--- config.mk ---
export PLATFORM = asap7
export DESIGN_NAME = serial_adder
export DESIGN_NICKNAME = d
export VERILOG_FILES = /design/src/rtl/serial_adder.sv
export SDC_FILE = /design/constraint.sdc
export NUM_CORES = 1
export LEC_CHECK = 0
export ABC_CLOCK_PERIOD_IN_PS = 140
export BUFFER_PORTS_ARGS = -buffer_cell BUFx2_ASAP7_75t_R
export CELL_PAD_IN_SITES_DETAIL_PLACEMENT = 2
export CELL_PAD_IN_SITES_GLOBAL_PLACEMENT = 2
export CORE_MARGIN = 0.5
export CORE_UTILIZATION = 34
export CORNER = BC
export DETAILED_ROUTE_END_ITERATION = 8
export PLACE_DENSITY = 0.86
export SLEW_MARGIN = 30
export SYNTH_ARGS = -nofsm -noshare
export SYNTH_HDL_FRONTEND = slang
export SYNTH_SLANG_ARGS = --single-unit
--- constraint.sdc ---
# times in ps, capacitances in fF
create_clock -name clk -period 140 [get_ports clk]
set_input_delay 28 -clock clk [delete_from_list [all_inputs] [get_ports clk]]
set_output_delay 28 -clock clk [all_outputs]
set_load 5 [all_outputs]
--- src/rtl/serial_adder.sv ---
// serial_adder: bit-serial adder producing {cout,sum} = a + b + cin over
// WIDTH clock cycles using a single full_adder cell.
//
// Ports:
//   clk   - system clock, rising edge
//   rst   - synchronous reset, active high
//   start - begin an addition (accepted in IDLE or DONE)
//   a, b  - WIDTH-bit operands, captured on the accepted start edge
//   cin   - carry-in, captured on the accepted start edge
//   busy  - high while the addition is running
//   done  - one-cycle pulse when sum/cout hold a fresh result
//   sum   - registered result, held until the next completion
//   cout  - registered carry-out, held with sum

// full_adder: single-bit adder cell.
//   a, b, cin - addend bits and carry-in
//   s, co     - sum bit and carry-out
module full_adder (
  input  logic a,
  input  logic b,
  input  logic cin,
  output logic s,
  output logic co
);
  assign s  = a ^ b ^ cin;
  assign co = (a & b) | (a & cin) | (b & cin);
endmodule

module serial_adder #(
  parameter int WIDTH = 8
) (
  input  logic             clk,
  input  logic             rst,
  input  logic             start,
  input  logic [WIDTH-1:0] a,
  input  logic [WIDTH-1:0] b,
  input  logic             cin,
  output logic             busy,
  output logic             done,
  output logic [WIDTH-1:0] sum,
  output logic             cout
);
  localparam int CW = $clog2(WIDTH + 1);

  typedef enum logic [1:0] {IDLE, RUN, DONE} state_t;

  state_t           state;
  logic [WIDTH-1:0] ra, rb, rs;
  logic             c;
  logic [CW-1:0]    cnt;
  logic             s, co;
  logic [WIDTH:0]   rs_ext;
  logic [WIDTH-1:0] rs_next;

  full_adder u_fa (
    .a  (ra[0]),
    .b  (rb[0]),
    .cin(c),
    .s  (s),
    .co (co)
  );

  // New sum bit enters at the MSB; widening first keeps WIDTH=1 free of
  // an empty rs[WIDTH-1:1] slice.
  assign rs_ext  = {s, rs};
  assign rs_next = rs_ext[WIDTH:1];

  always_ff @(posedge clk) begin
    if (rst) begin
      state <= IDLE;
      ra    <= '0;
      rb    <= '0;
      rs    <= '0;
      c     <= 1'b0;
      cnt   <= '0;
      busy  <= 1'b0;
      done  <= 1'b0;
      sum   <= '0;
      cout  <= 1'b0;
    end else begin
      case (state)
        RUN: begin
          ra  <= ra >> 1;
          rb  <= rb >> 1;
          rs  <= rs_next;
          c   <= co;
          cnt <= cnt + CW'(1);
          if (cnt == CW'(WIDTH - 1)) begin
            sum   <= rs_next;
            cout  <= co;
            busy  <= 1'b0;
            done  <= 1'b1;
            state <= DONE;
          end
        end
        default: begin
          // IDLE and DONE both accept a new operation; DONE only lasts a cycle
          done <= 1'b0;
          if (start) begin
            ra    <= a;
            rb    <= b;
            c     <= cin;
            cnt   <= '0;
            busy  <= 1'b1;
            state <= RUN;
          end else begin
            busy  <= 1'b0;
            state <= IDLE;
          end
        end
      endcase
    end
  end
endmodule
* After elaboration in Yosys (flattened, before gate mapping)
Cells that the tools add are included.
** Storage, ports and cells
- Bits in registers :: 42
- Bits of input ports :: 20
- Output and inout bits :: 11
- Word-level logic and storage cells :: 42
** Operators by class
- Add/sub/neg operators :: 1
- Equality and inequality tests :: 3
- Muxes and demuxes :: 14
- Bitwise gates (word level) :: 8
- Reductions and logical operators :: 4
** Operator list (number)
- $mux W7 :: 4
- $mux W4 :: 2
- $mux W1 :: 6
- $add A4 B1 Y4 const B :: 1
- $eq A4 B3 Y1 const B :: 1
- $mux W2 :: 2
- $reduce_or A2 Y1 :: 2
- $and A1 B1 Y1 :: 3
- $eq A2 B1 Y1 const B :: 1
- $ne A2 B2 Y1 const B :: 1
- $or A1 B1 Y1 :: 2
- $reduce_and A2 Y1 :: 1
- $reduce_bool A2 Y1 :: 1
- $xor A1 B1 Y1 :: 2
- $not A1 Y1 :: 1

* Longest topological paths before layout
Gate-level depths: netlist (run 1).
- Word-level depth :: 4
- Mapped depth :: 5
- Gate-level depth less buffers :: 5

* Hierarchy
A second synthesis (run 1) with hierarchy kept.
** Unflattened totals
- Cell total of the unflattened synthesis :: 204
- Area, all modules :: 27.862 sq um
** Modules (own cells, without submodules)
- serial_adder :: instances 1, cells an instance 201, area each 27.512 sq um, sequential area each 11.664 sq um
- full_adder :: instances 1, cells an instance 3, area each 0.350 sq um, sequential area each 0.000 sq um

* Least setup slack after synthesis (run 1)
OpenSTA, ideal clock, no wires.
- Path type :: reg-to-reg
- Start :: register state[0]
- End :: register cnt[2]
- Setup time :: 15.1 ps
- Arrival :: 146.4 ps
- Required time :: 124.9 ps
- Slack :: -21.5 ps
- Cell stages (with the launch flop) :: 6
- Buffers on the path :: 2
- Clock period less this slack :: 161.5 ps
- Cell sequence :: DFFHQNx1 > INVx1 > BUFx2 > BUFx3 > AND4x2 > OA21x2
** On the way
- Longest elaborated chain between the ends :: 2
- Elaborated cells between the ends (all ways) :: 3
- Classes of those cells :: eq/ne (1); mux (1); reduce/logical (1)
** Ends and longest elaborated chain
- start: declaration :: RTL line 47 : state_t state;
- start signal: assignment :: RTL line 70 : state <= IDLE;
- start signal: assignment :: RTL line 93 : state <= DONE;
- start signal: assignment :: RTL line 105 : state <= RUN;
- $eq A2 B1 Y1 * :: RTL line 81 : case (state)
- $mux W4 or $reduce_bool A2 Y1 (tied branches)
- end signal: assignment :: RTL line 87 : cnt <= cnt + CW'(1);
- end: declaration :: RTL line 50 : logic [CW-1:0] cnt;
Mark *: on every way between the ends. The rest lies on a longest branch, timed or not.
A chain may end at the register's enable or synchronous reset.

==> results.md, run 1 <==
- The run finished, with violations left.
- The checks that failed: negative setup slack.
- The area added between synthesis and finish is 23.80%.
- The critical setup path kind is reg -> out.
- The final count of hold timing violations came to 0.
- The most frequent cell after synthesis is INVx1.
- The part of the power in the clock network is 27.7%.
- Routability-driven placement finished with a final weighted congestion of 0.5126.
- The initial utilization of the core area, before any placement, comes to 34.74%.
- The area of placed instances is 32.97 µm².
- At the pin with the least slew margin, the transition time is 50.77 ps.
- After floorplanning, the core was sized to cover 79.87 µm².
- Clock tree synthesis found a total of 40 sinks.
- After detailed routing, the number of vias per cell comes to 6.566.
- Clock latency on the worst-skew pair, taken at its later pin, is 40 ps.
- The internal power is 0.6243 mW.
- The detailed router finished its first iteration with 40 violations.
- For this run, the leading register cell type out of synthesis is DFFHQNx1.
- Along the worst path, the maximum fanout reaches 2.
- The total routing resource utilization after global routing is 7.769%.
- The post-layout worst setup margin is -12.71 ps.
- The synthesized netlist net count is 233.
- The leakage component of the power is 20.95 nW.
- The post-synthesis register bit count is 40.
- The number of fill cells in the layout is 500.
- The number of routed nets with antenna violations is 0.
- The yosys synthesis warning count is 1.
- The routed length per placed instance is 1.871 µm.
- Combinational logic burns 17.6% of the power.
- The worst register-to-register path ends at sum[7]$_SDFFE_PP0P_.
- The setup check on the worst reg-to-reg path leaves a slack of -9 ps.
- For this run the aggregate overflow at the end of global routing stands at 0.
- The floorplan has 33 rows.
- For this run, asynchronously set or reset flops after synthesis account for 0%.
- The synthesized design spends more area on one cell type than any other, namely DFFHQNx1.
- The count of max-cap constraint violations is 0.
- The most critical setup path has its endpoint at busy.
- The worst voltage drop across the vdd grid is 5505 µV.
- The hold path depth is 3.
- Static timing analysis puts the maximum clock frequency at 6.548 GHz.
- The time the worst path needs with I/O delays and setup is 152.7 ps.
- The origin of the worst setup path is state[0]$_SDFFE_PP0P_.
- By area the synthesized netlist is led by DFFHQNx1 (42%), OA211x2 (13%), AO221x1 (7.9%), INVx1 (6.9%), NOR2x1 (4.7%).
- A synthesized cell averages 0.1309 µm².
- The worst hold path belongs to the class in -> reg.
- The total DRC errors in the routed layout is 0.
- The tree is rooted in a BUFx2.
- The total I/O pin count is 31.
- The final wirelength is 608 µm.
- The register share of total power is 54.8%.
- The arrival time at the worst endpoint is 125 ps.
- After synthesis, the most frequently instantiated cells are INVx1 (44), DFFHQNx1 (40), OA211x2 (32), BUFx2 (17).
- TritonCTS built the clock tree.
- The gate count of the mapped netlist is 212.
- The final number of setup-violating endpoints is 29.
- The area of the mapped netlist is 27.75 µm².
- The first global-routing pass estimated 994 µm of wire.
- The category of the worst setup path launch point is a register.
- The maximum number of pins on one net before global-route repair is 24.
- The detailed-route via count is 2134.
- The count of final max-slew check failures is 0.
- The count of port buffers added during placement is 30.
- The post-route fraction of the period consumed by the critical path is 109.1%.
- Setup repair after global routing could not meet its margin everywhere.
- The chip height is 10.03 µm.
- The sequential fraction of the synthesis area is 42.04%.
- Net switching is 27.26% of the power.
- Counting distinct cell types in the post-synthesis netlist gives 23.
- The via count of the first global-routing pass was 2104.
- The die is 10.03 µm wide.
- The deepest level of the CTS H-tree is 2.
- In this run the deepest clock path goes through 2 buffers.
- The final antenna diode count is 0.
- The net switching component of the power is 0.2340 mW.
- Between clock sinks in the finished design, the worst skew comes to 4.266 ps.
- Clock-pin slew was measured on the worst setup and hold paths at 30 ps.
- For the worst flop-to-flop path, the logic depth is 5.
- In this run the power density over the cells is 24990 nW/µm².
- The data required time at the worst endpoint is 112 ps.
- The floorplan step defined a die boundary enclosing 100.7 µm².
- The top-area cell type share of the netlist area is 42.04%.
- The worst setup path is captured at an output pin.
- The estimated wirelength of the detail-placed design is 406.9 µm.
- The beginning of the worst register-to-register path is c$_SDFFE_PP0P_.
- The first detailed-routing pass took 4 iterations.
- The post-route cell area is 34.35 µm².
- The CTS buffer count is 5.
- After routing, the total negative slack on setup checks comes to -153.8 ps.
- The final layout net count is 279.
- The post-route netlist has 44.02% of its cells at a drive strength greater than 1.
- Headroom to the max-slew limit came out at 84.13%.
-- stage by stage --
stage | std cells | hold WS, ps | total power [mW] | util [%] | worst slack, ps
final | 325 | 8.804 | 0.8583 | 43.01 | -12.71
after global routing | 325 | 6.958 | 0.8834 | 43.01 | -19.25
after CTS | 325 | 7.907 | 0.8631 | 42.84 | -12.21
after detailed placement | 312 | 41.23 | 0.6302 | 41.27 | -17.99
after global placement | 312 | 40.88 | 0.6275 | 41.27 | -14.62
after floorplan | 212 | 23.26 | 0.5975 | - | -14.72
-- cell type report --
type	instances	area, µm²	area share, %
repair buffers	60	5.642	16.43
clock buffers	7	0.5978	1.740
flip-flops and latches	40	11.66	33.96
clock inverters	1	0.07290	0.2122
multi-input cells	107	12.50	36.38
well taps	66	1.925	5.603
inverters	44	1.954	5.688
-- flip-flops by register name, summed over array words and instances, names as in the netlist --
register and count:
ra 8, rb 8, sum 8, rs 7
cnt 4, state 2, c 1, cout 1
done 1
-- repair_timing --
action	in CTS	in global routing
pin swaps	2	1
endpoints found under the hold margin	4	0
hold buffers	1	0
setup buffers	4	0
endpoints found under the setup margin	11	40
resized for setup	7	9
-- cells in the final DEF, fill, tap and decap left out, drive strengths merged, types with 2 or more instances in the layout --
master,Yosys,final
AO21,7,7
BUF,21,67
INV,44,45
OA211,32,32
OR5,9,9
OA21,2,2
DFFHQN,40,40
OA31,2,2
NOR2,15,15
AOI211,4,4
AND2,3,3
AO221,15,15
AND4,6,6
AND3,7,7
-- power by group through the flow --
stage,clock network (mW),logic (mW),registers [mW]
after floorplan,0,0.112,0.486
after global placement,0,0.142,0.486
after detailed placement,0,0.144,0.486
after CTS,0.242,0.151,0.470
after global routing,0.254,0.158,0.472
final,0.237,0.151,0.470
-- worst max-delay path: stages (launching register included) --
cell and delay (ps):
DFFHQNx1 47, INVx2 10, BUFx6f 14, BUFx6f 13
-- layer usage --
| metal | global-route usage, % | part of all wire (%) | wire length, µm | up-vias |
|---|---|---|---|---|
| M2 | 16.52 | 40 | 242 | 1173 |
| M7 | 0 | 0 | 0 | - |
| M5 | 2.378 | 3.6 | 22 | 0 |
| M4 | 1.964 | 5.3 | 32 | 27 |
| M6 | 0 | 0 | 0 | 0 |
| M1 | - | - | - | 839 |
| M3 | 16.63 | 51 | 310 | 95 |
-- cell families (layout without fill, tap and decap cells) --
group | after synthesis | count (layout) | share of synthesized area (%)
flip-flops | 40 | 40 | 42.04
AND/OR/NAND/NOR | 43 | 43 | 15.24
buffers and inverters | 65 | 112 | 13.19
adder cells (fa/ha/maj) | 1 | 1 | 0.7357
AO/OA/AOI/OAI | 63 | 63 | 28.80
-- worst min-delay path by stage --
stage	from	to	slack [ps]
global route	rst	rs[1]$_SDFFE_PP0P_	7
CTS	rst	rs[2]$_SDFFE_PP0P_	8
global placement	rs[1]$_SDFFE_PP0P_	rs[1]$_SDFFE_PP0P_	41
floorplan	rst	rs[1]$_SDFFE_PP0P_	23
detailed placement	rs[1]$_SDFFE_PP0P_	rs[1]$_SDFFE_PP0P_	41
finish	rst	rs[2]$_SDFFE_PP0P_	9
No activity file was read; power rests on OpenSTA's default activity.
==> run 2, diff against run 1 <==
Settings changed: ABC_AREA set to 1, CORE_UTILIZATION 34 to 33, PLACE_DENSITY 0.86 to 0.84.
==> results.md, run 2 <==
- The arrival time at the worst endpoint was 177 ps (+52 ps).
- The estimated wirelength of the detail-placed design was 321.9 µm (-21%).
- The post-synthesis cell type count is 21 (-8.7%).
- The most frequently used flop master after synthesis is DFFHQNx1.
- The beginning of the worst register-to-register path is state[0]$_SDFFE_PP0P_.
- The maximum operating frequency is 6.818 GHz (+4.1%).
- The routed length per placed instance came to 1.535 µm (-18%).
- The final wirelength came to 459 µm (-25%).
- The maximum single-stage delay on the critical path is 43 ps (-4 ps).
- The cell depth of the worst flop-to-flop path came to 6 (+1).
- The category of the worst setup path launch point is a register.
- The M4 wire length came to 19 µm (-41%).
- The worst-skew pair later-pin latency is 39 ps (about the same).
- In the layout the commonest cells are DFFHQNx1 (40), BUFx3 (28), BUFx2 (27), NAND2x1 (26), INVx1 (25).
- The combinational share of power is 16.5% (-1.1 points).
- The synthesized area per cell came to 0.1395 µm² (+6.6%).
- The total I/O pin count is 31 (unchanged).
- The final number of setup-violating endpoints is 34 (+17%).
- The clock skew after layout is 4.002 ps (-0.2643 ps).
- The post-layout worst setup margin came to -6.665 ps (+6.046 ps).
- The CTS buffer count was 5 (unchanged).
- The die area is 92.64 µm² (-8.0%).
- The final count of hold timing violations was 0 (unchanged).
- The worst register-to-register path ends at rs[3]$_SDFFE_PP0P_.
- The clock-pin transition on the worst setup and hold timing paths is 27 ps (-3 ps).
- The number of detailed-routing iterations run before antenna repair is 2 (-2).
- The setup slack on the worst flop-to-flop path came to -7 ps (+3 ps).
- The sequential fraction of the synthesis area is 47.51% (+5.5 points).
- The data required time at the worst endpoint is 170 ps (+58 ps).
- The hold path depth is 4 (+1).
- The cell with the largest stage delay on the worst path is DFFHQNx1.
- The critical setup path kind is reg -> reg.
- The routability congestion estimate is 0.4943 (-3.6%).
- The category of cells accounting for the largest share of critical-path delay is buffers and inverters.
- The count of max-cap constraint violations is 0 (unchanged).
- The violation count after the first detailed-routing iteration was 29 (-28%).
- The initial standard-cell utilization of the core came to 34.38% (-0.36 points).
- The cell area power density was 25040 nW/µm² (+0.24%).
- The path with the worst hold slack has its endpoint at ra[0]$_SDFFE_PP0P_.
- The post-synthesis register bit count is 40 (unchanged).
- The layout cell share with drive strength beyond 1 is 41.35% (-2.7 points).
- The gate count of the mapped netlist is 176 (-17%).
- The hold path startpoint is a[0].
- The worst min-delay path class is in -> reg.
- The worst voltage drop across the vdd grid is 5237 µV (-4.9%).
- The number of routed nets with antenna violations is 0 (unchanged).
- The final antenna diode count is 0 (unchanged).
- The share of synthesized registers carrying an async set or reset is 0% (unchanged).
- The chip height came to 9.625 µm (-4.1%).
- Compared with the post-synthesis result, the final layout area differs by 31.89%.
- The time the worst path needs with I/O delays and setup is 146.7 ps (-6.046 ps).
- The total DRC errors in the routed layout came to 0 (unchanged).
- The die extent in x is 9.625 µm (-4.1%).
- The wire length of the first global-routing pass was 723 µm (-27%).
- The biggest area consumer among synthesized cells is DFFHQNx1.
- The core footprint was 71.41 µm² (-11%).
- Sorting the synthesized cells by how often they occur yields DFFHQNx1 (40), INVx1 (28), NAND2x1 (26), OA21x2 (15), OAI22x1 (15).
- The number of vias per cell after detailed routing is 5.582 (-15%).
- The library cell used most frequently in the layout, excluding fill and tap cells, is DFFHQNx1.
- The maximum root-to-sink buffer count is 2 (unchanged).
- The via count of the first global-routing pass is 1692 (-20%).
- The area of the mapped netlist is 24.55 µm² (-12%).
- The CTS tree is built.
- The count of final max-slew check failures was 0 (unchanged).
- The global route total overflow is 0 (unchanged).
- The worst max-slew margin expressed relative to the limit is 88.25% (+4.1 points).
- The largest registers in the layout are ra: 8 flops, rb: 8 flops, sum: 8 flops.
- The cell at the root of the clock tree is BUFx2.
- The maximum number of pins on one net before global-route repair was 17 (-29%).
- The part of the power in the clock network was 27.3% (-0.4 points).
- The hold buffer count at cts came to 0 (-1).
- The checks that failed: negative setup slack.
- By instance count, the leading cell after synthesis is DFFHQNx1.
- The synthesized netlist net count is 197 (-15%).
- The detailed-route via count came to 1669 (-22%).
- The final layout net count is 257 (-7.9%).
- The signal on the critical path passes through BUFx3, NOR2x2, BUFx6f, NOR2x2, BUFx3, AO22x1.
- The highest net fanout along the worst path is 9 (+7).
- The fraction of power spent switching nets is 26.51% (-0.75 points).
- The sum of buffers and inverters on the critical path came to 3 (unchanged).
- The worst-case setup slack after placement is -2.037 ps (+15.95 ps).
- The amount of wire on M3 after detailed routing was 226 µm (-27%).
- The yosys synthesis warning count is 1 (unchanged).
- The internal power is 0.5960 mW (-4.5%).
- The count of clock tree sinks was 40 (unchanged).
- The count of port buffers added during placement is 30 (unchanged).
- The number of standard-cell rows in the floorplan is 31 (-6.1%).
- The category of the worst setup path capture point is a register.
- The post-route fraction of the period consumed by the critical path is 104.8% (-4.3 points).
- Setup repair after global routing could not meet its margin everywhere.
- The actual slew at the worst max-slew pin is 37.61 ps (-13.16 ps).
- The routed length on M2 came to 199 µm (-18%).
- The top-area cell type share of the netlist area is 47.51% (+5.5 points).
- The net switching component of the power is 0.2150 mW (-8.1%).
- The flow ran to the end, but the final reports show violations.
- The leakage component of the power is 20.18 nW (-3.7%).
- The register share of total power was 56.2% (+1.4 points).
- The final-layout worst hold slack came to 10.65 ps (+1.846 ps).
- The deepest level of the CTS H-tree was 2 (unchanged).
- In the post-synthesis netlist, the biggest area contributors are DFFHQNx1 (48%), NAND2x1 (9.3%), OAI22x1 (8.9%), OA21x2 (6.2%), OAI21x1 (6.2%).
- The total routing resource utilization after global routing was 6.217% (-1.6 points).
run 2: cell types whose count changed in the layout (fill, tap and decap cells not counted), moves of 5 or more:
cell and delta:
NAND2x1 +26, OA211x2 -31, NOR2x2 +5, OAI21x1 +12
INVx1 -17, OAI22x1 +15, OR5x1 -9, AND3x1 -6
AO221x1 -15, AO22x1 +7, NOR2x1 -10, OA21x2 +13
run 2: kinds of logic (layout without fill, tap and decap cells):
group / after synthesis / in the layout / synth area share (%)
buf+inv: 37 / 97 / 8.135
flops: 40 / 40 / 47.51
fa+ha+maj: 1 / 1 / 0.8314
simple gates: 41 / 42 / 15.62
compound gates: 57 / 57 / 27.91
run 2: layout make-up:
| cell class | instances | area [µm²] |
|---|---|---|
| fillers | 460 | 39.03 |
| well taps | 62 | 1.808 |
| flip-flops and latches | 40 | 11.66 |
| clock buffers | 8 | 0.6269 |
| repair buffers | 59 | 5.599 |
| multi-input cells | 100 | 11.28 |
| inverters | 30 | 1.400 |
run 2: power by group through the flow:
stage | Clock (mW) | Sequential [mW] | Combinational (mW)
2_1_floorplan | 0 | 0.473 | 0.0795
3_3_place_gp | 0 | 0.473 | 0.117
3_5_place_dp | 0 | 0.473 | 0.118
4_1_cts | 0.226 | 0.456 | 0.124
5_1_grt | 0.235 | 0.457 | 0.140
6_report | 0.221 | 0.456 | 0.134
run 2: worst reg2reg max path: stages (launching register included):
cell,delay (ps)
DFFHQNx1,43
BUFx3,16
NOR2x2,12
BUFx6f,17
NOR2x2,10
BUFx3,18
AO22x1,22
run 2: what timing repair did:
item	in CTS	in global routing
resized for setup	8	18
endpoints found under the setup margin	22	39
gates cloned	0	2
endpoints found under the hold margin	0	0
setup buffers	6	5
pin swaps	0	17
run 2: worst max path at each step:
stage	startpoint	endpoint	slack, ps	depth (start not counted)
after floorplan	state[0]$_SDFFE_PP0P_	c$_SDFFE_PP0P_	-19	5
after global placement	state[0]$_SDFFE_PP0P_	sum[0]$_SDFFE_PP0P_	-0.4	5
after detailed placement	cnt[0]$_SDFFE_PP0P_	cout$_SDFFE_PP0P_	-2	5
after CTS	state[0]$_SDFFE_PP0P_	busy	-5	3
after global routing	state[0]$_SDFFE_PP0P_	rs[3]$_SDFFE_PP0P_	-11	6
final	state[0]$_SDFFE_PP0P_	rs[3]$_SDFFE_PP0P_	-7	6
run 2: through the flow:
step / area [µm²] / power (mW) / setup TNS, ps / util [%] / std cells
detailed placement: 29.63 / 0.5915 / -11.11 / 41.49 / 278
global route: 32.38 / 0.8321 / -276.9 / 45.35 / 299
CTS: 31.00 / 0.8063 / -16.64 / 43.41 / 292
floorplan: 24.57 / 0.5530 / -394.6 / - / 176
finish: 32.38 / 0.8110 / -100.4 / 45.35 / 299
global placement: 29.63 / 0.5903 / -0.5064 / 41.49 / 278
run 2: per-layer routing:
metal	vias to the layer above	GRT usage, %	part of all wire, %
M1	690	-	-
M2	909	14.12	43
M3	44	12.41	49
M4	26	1.772	4.1
M5	0	1.983	2.8
M6	0	0	0
M7	-	0	0
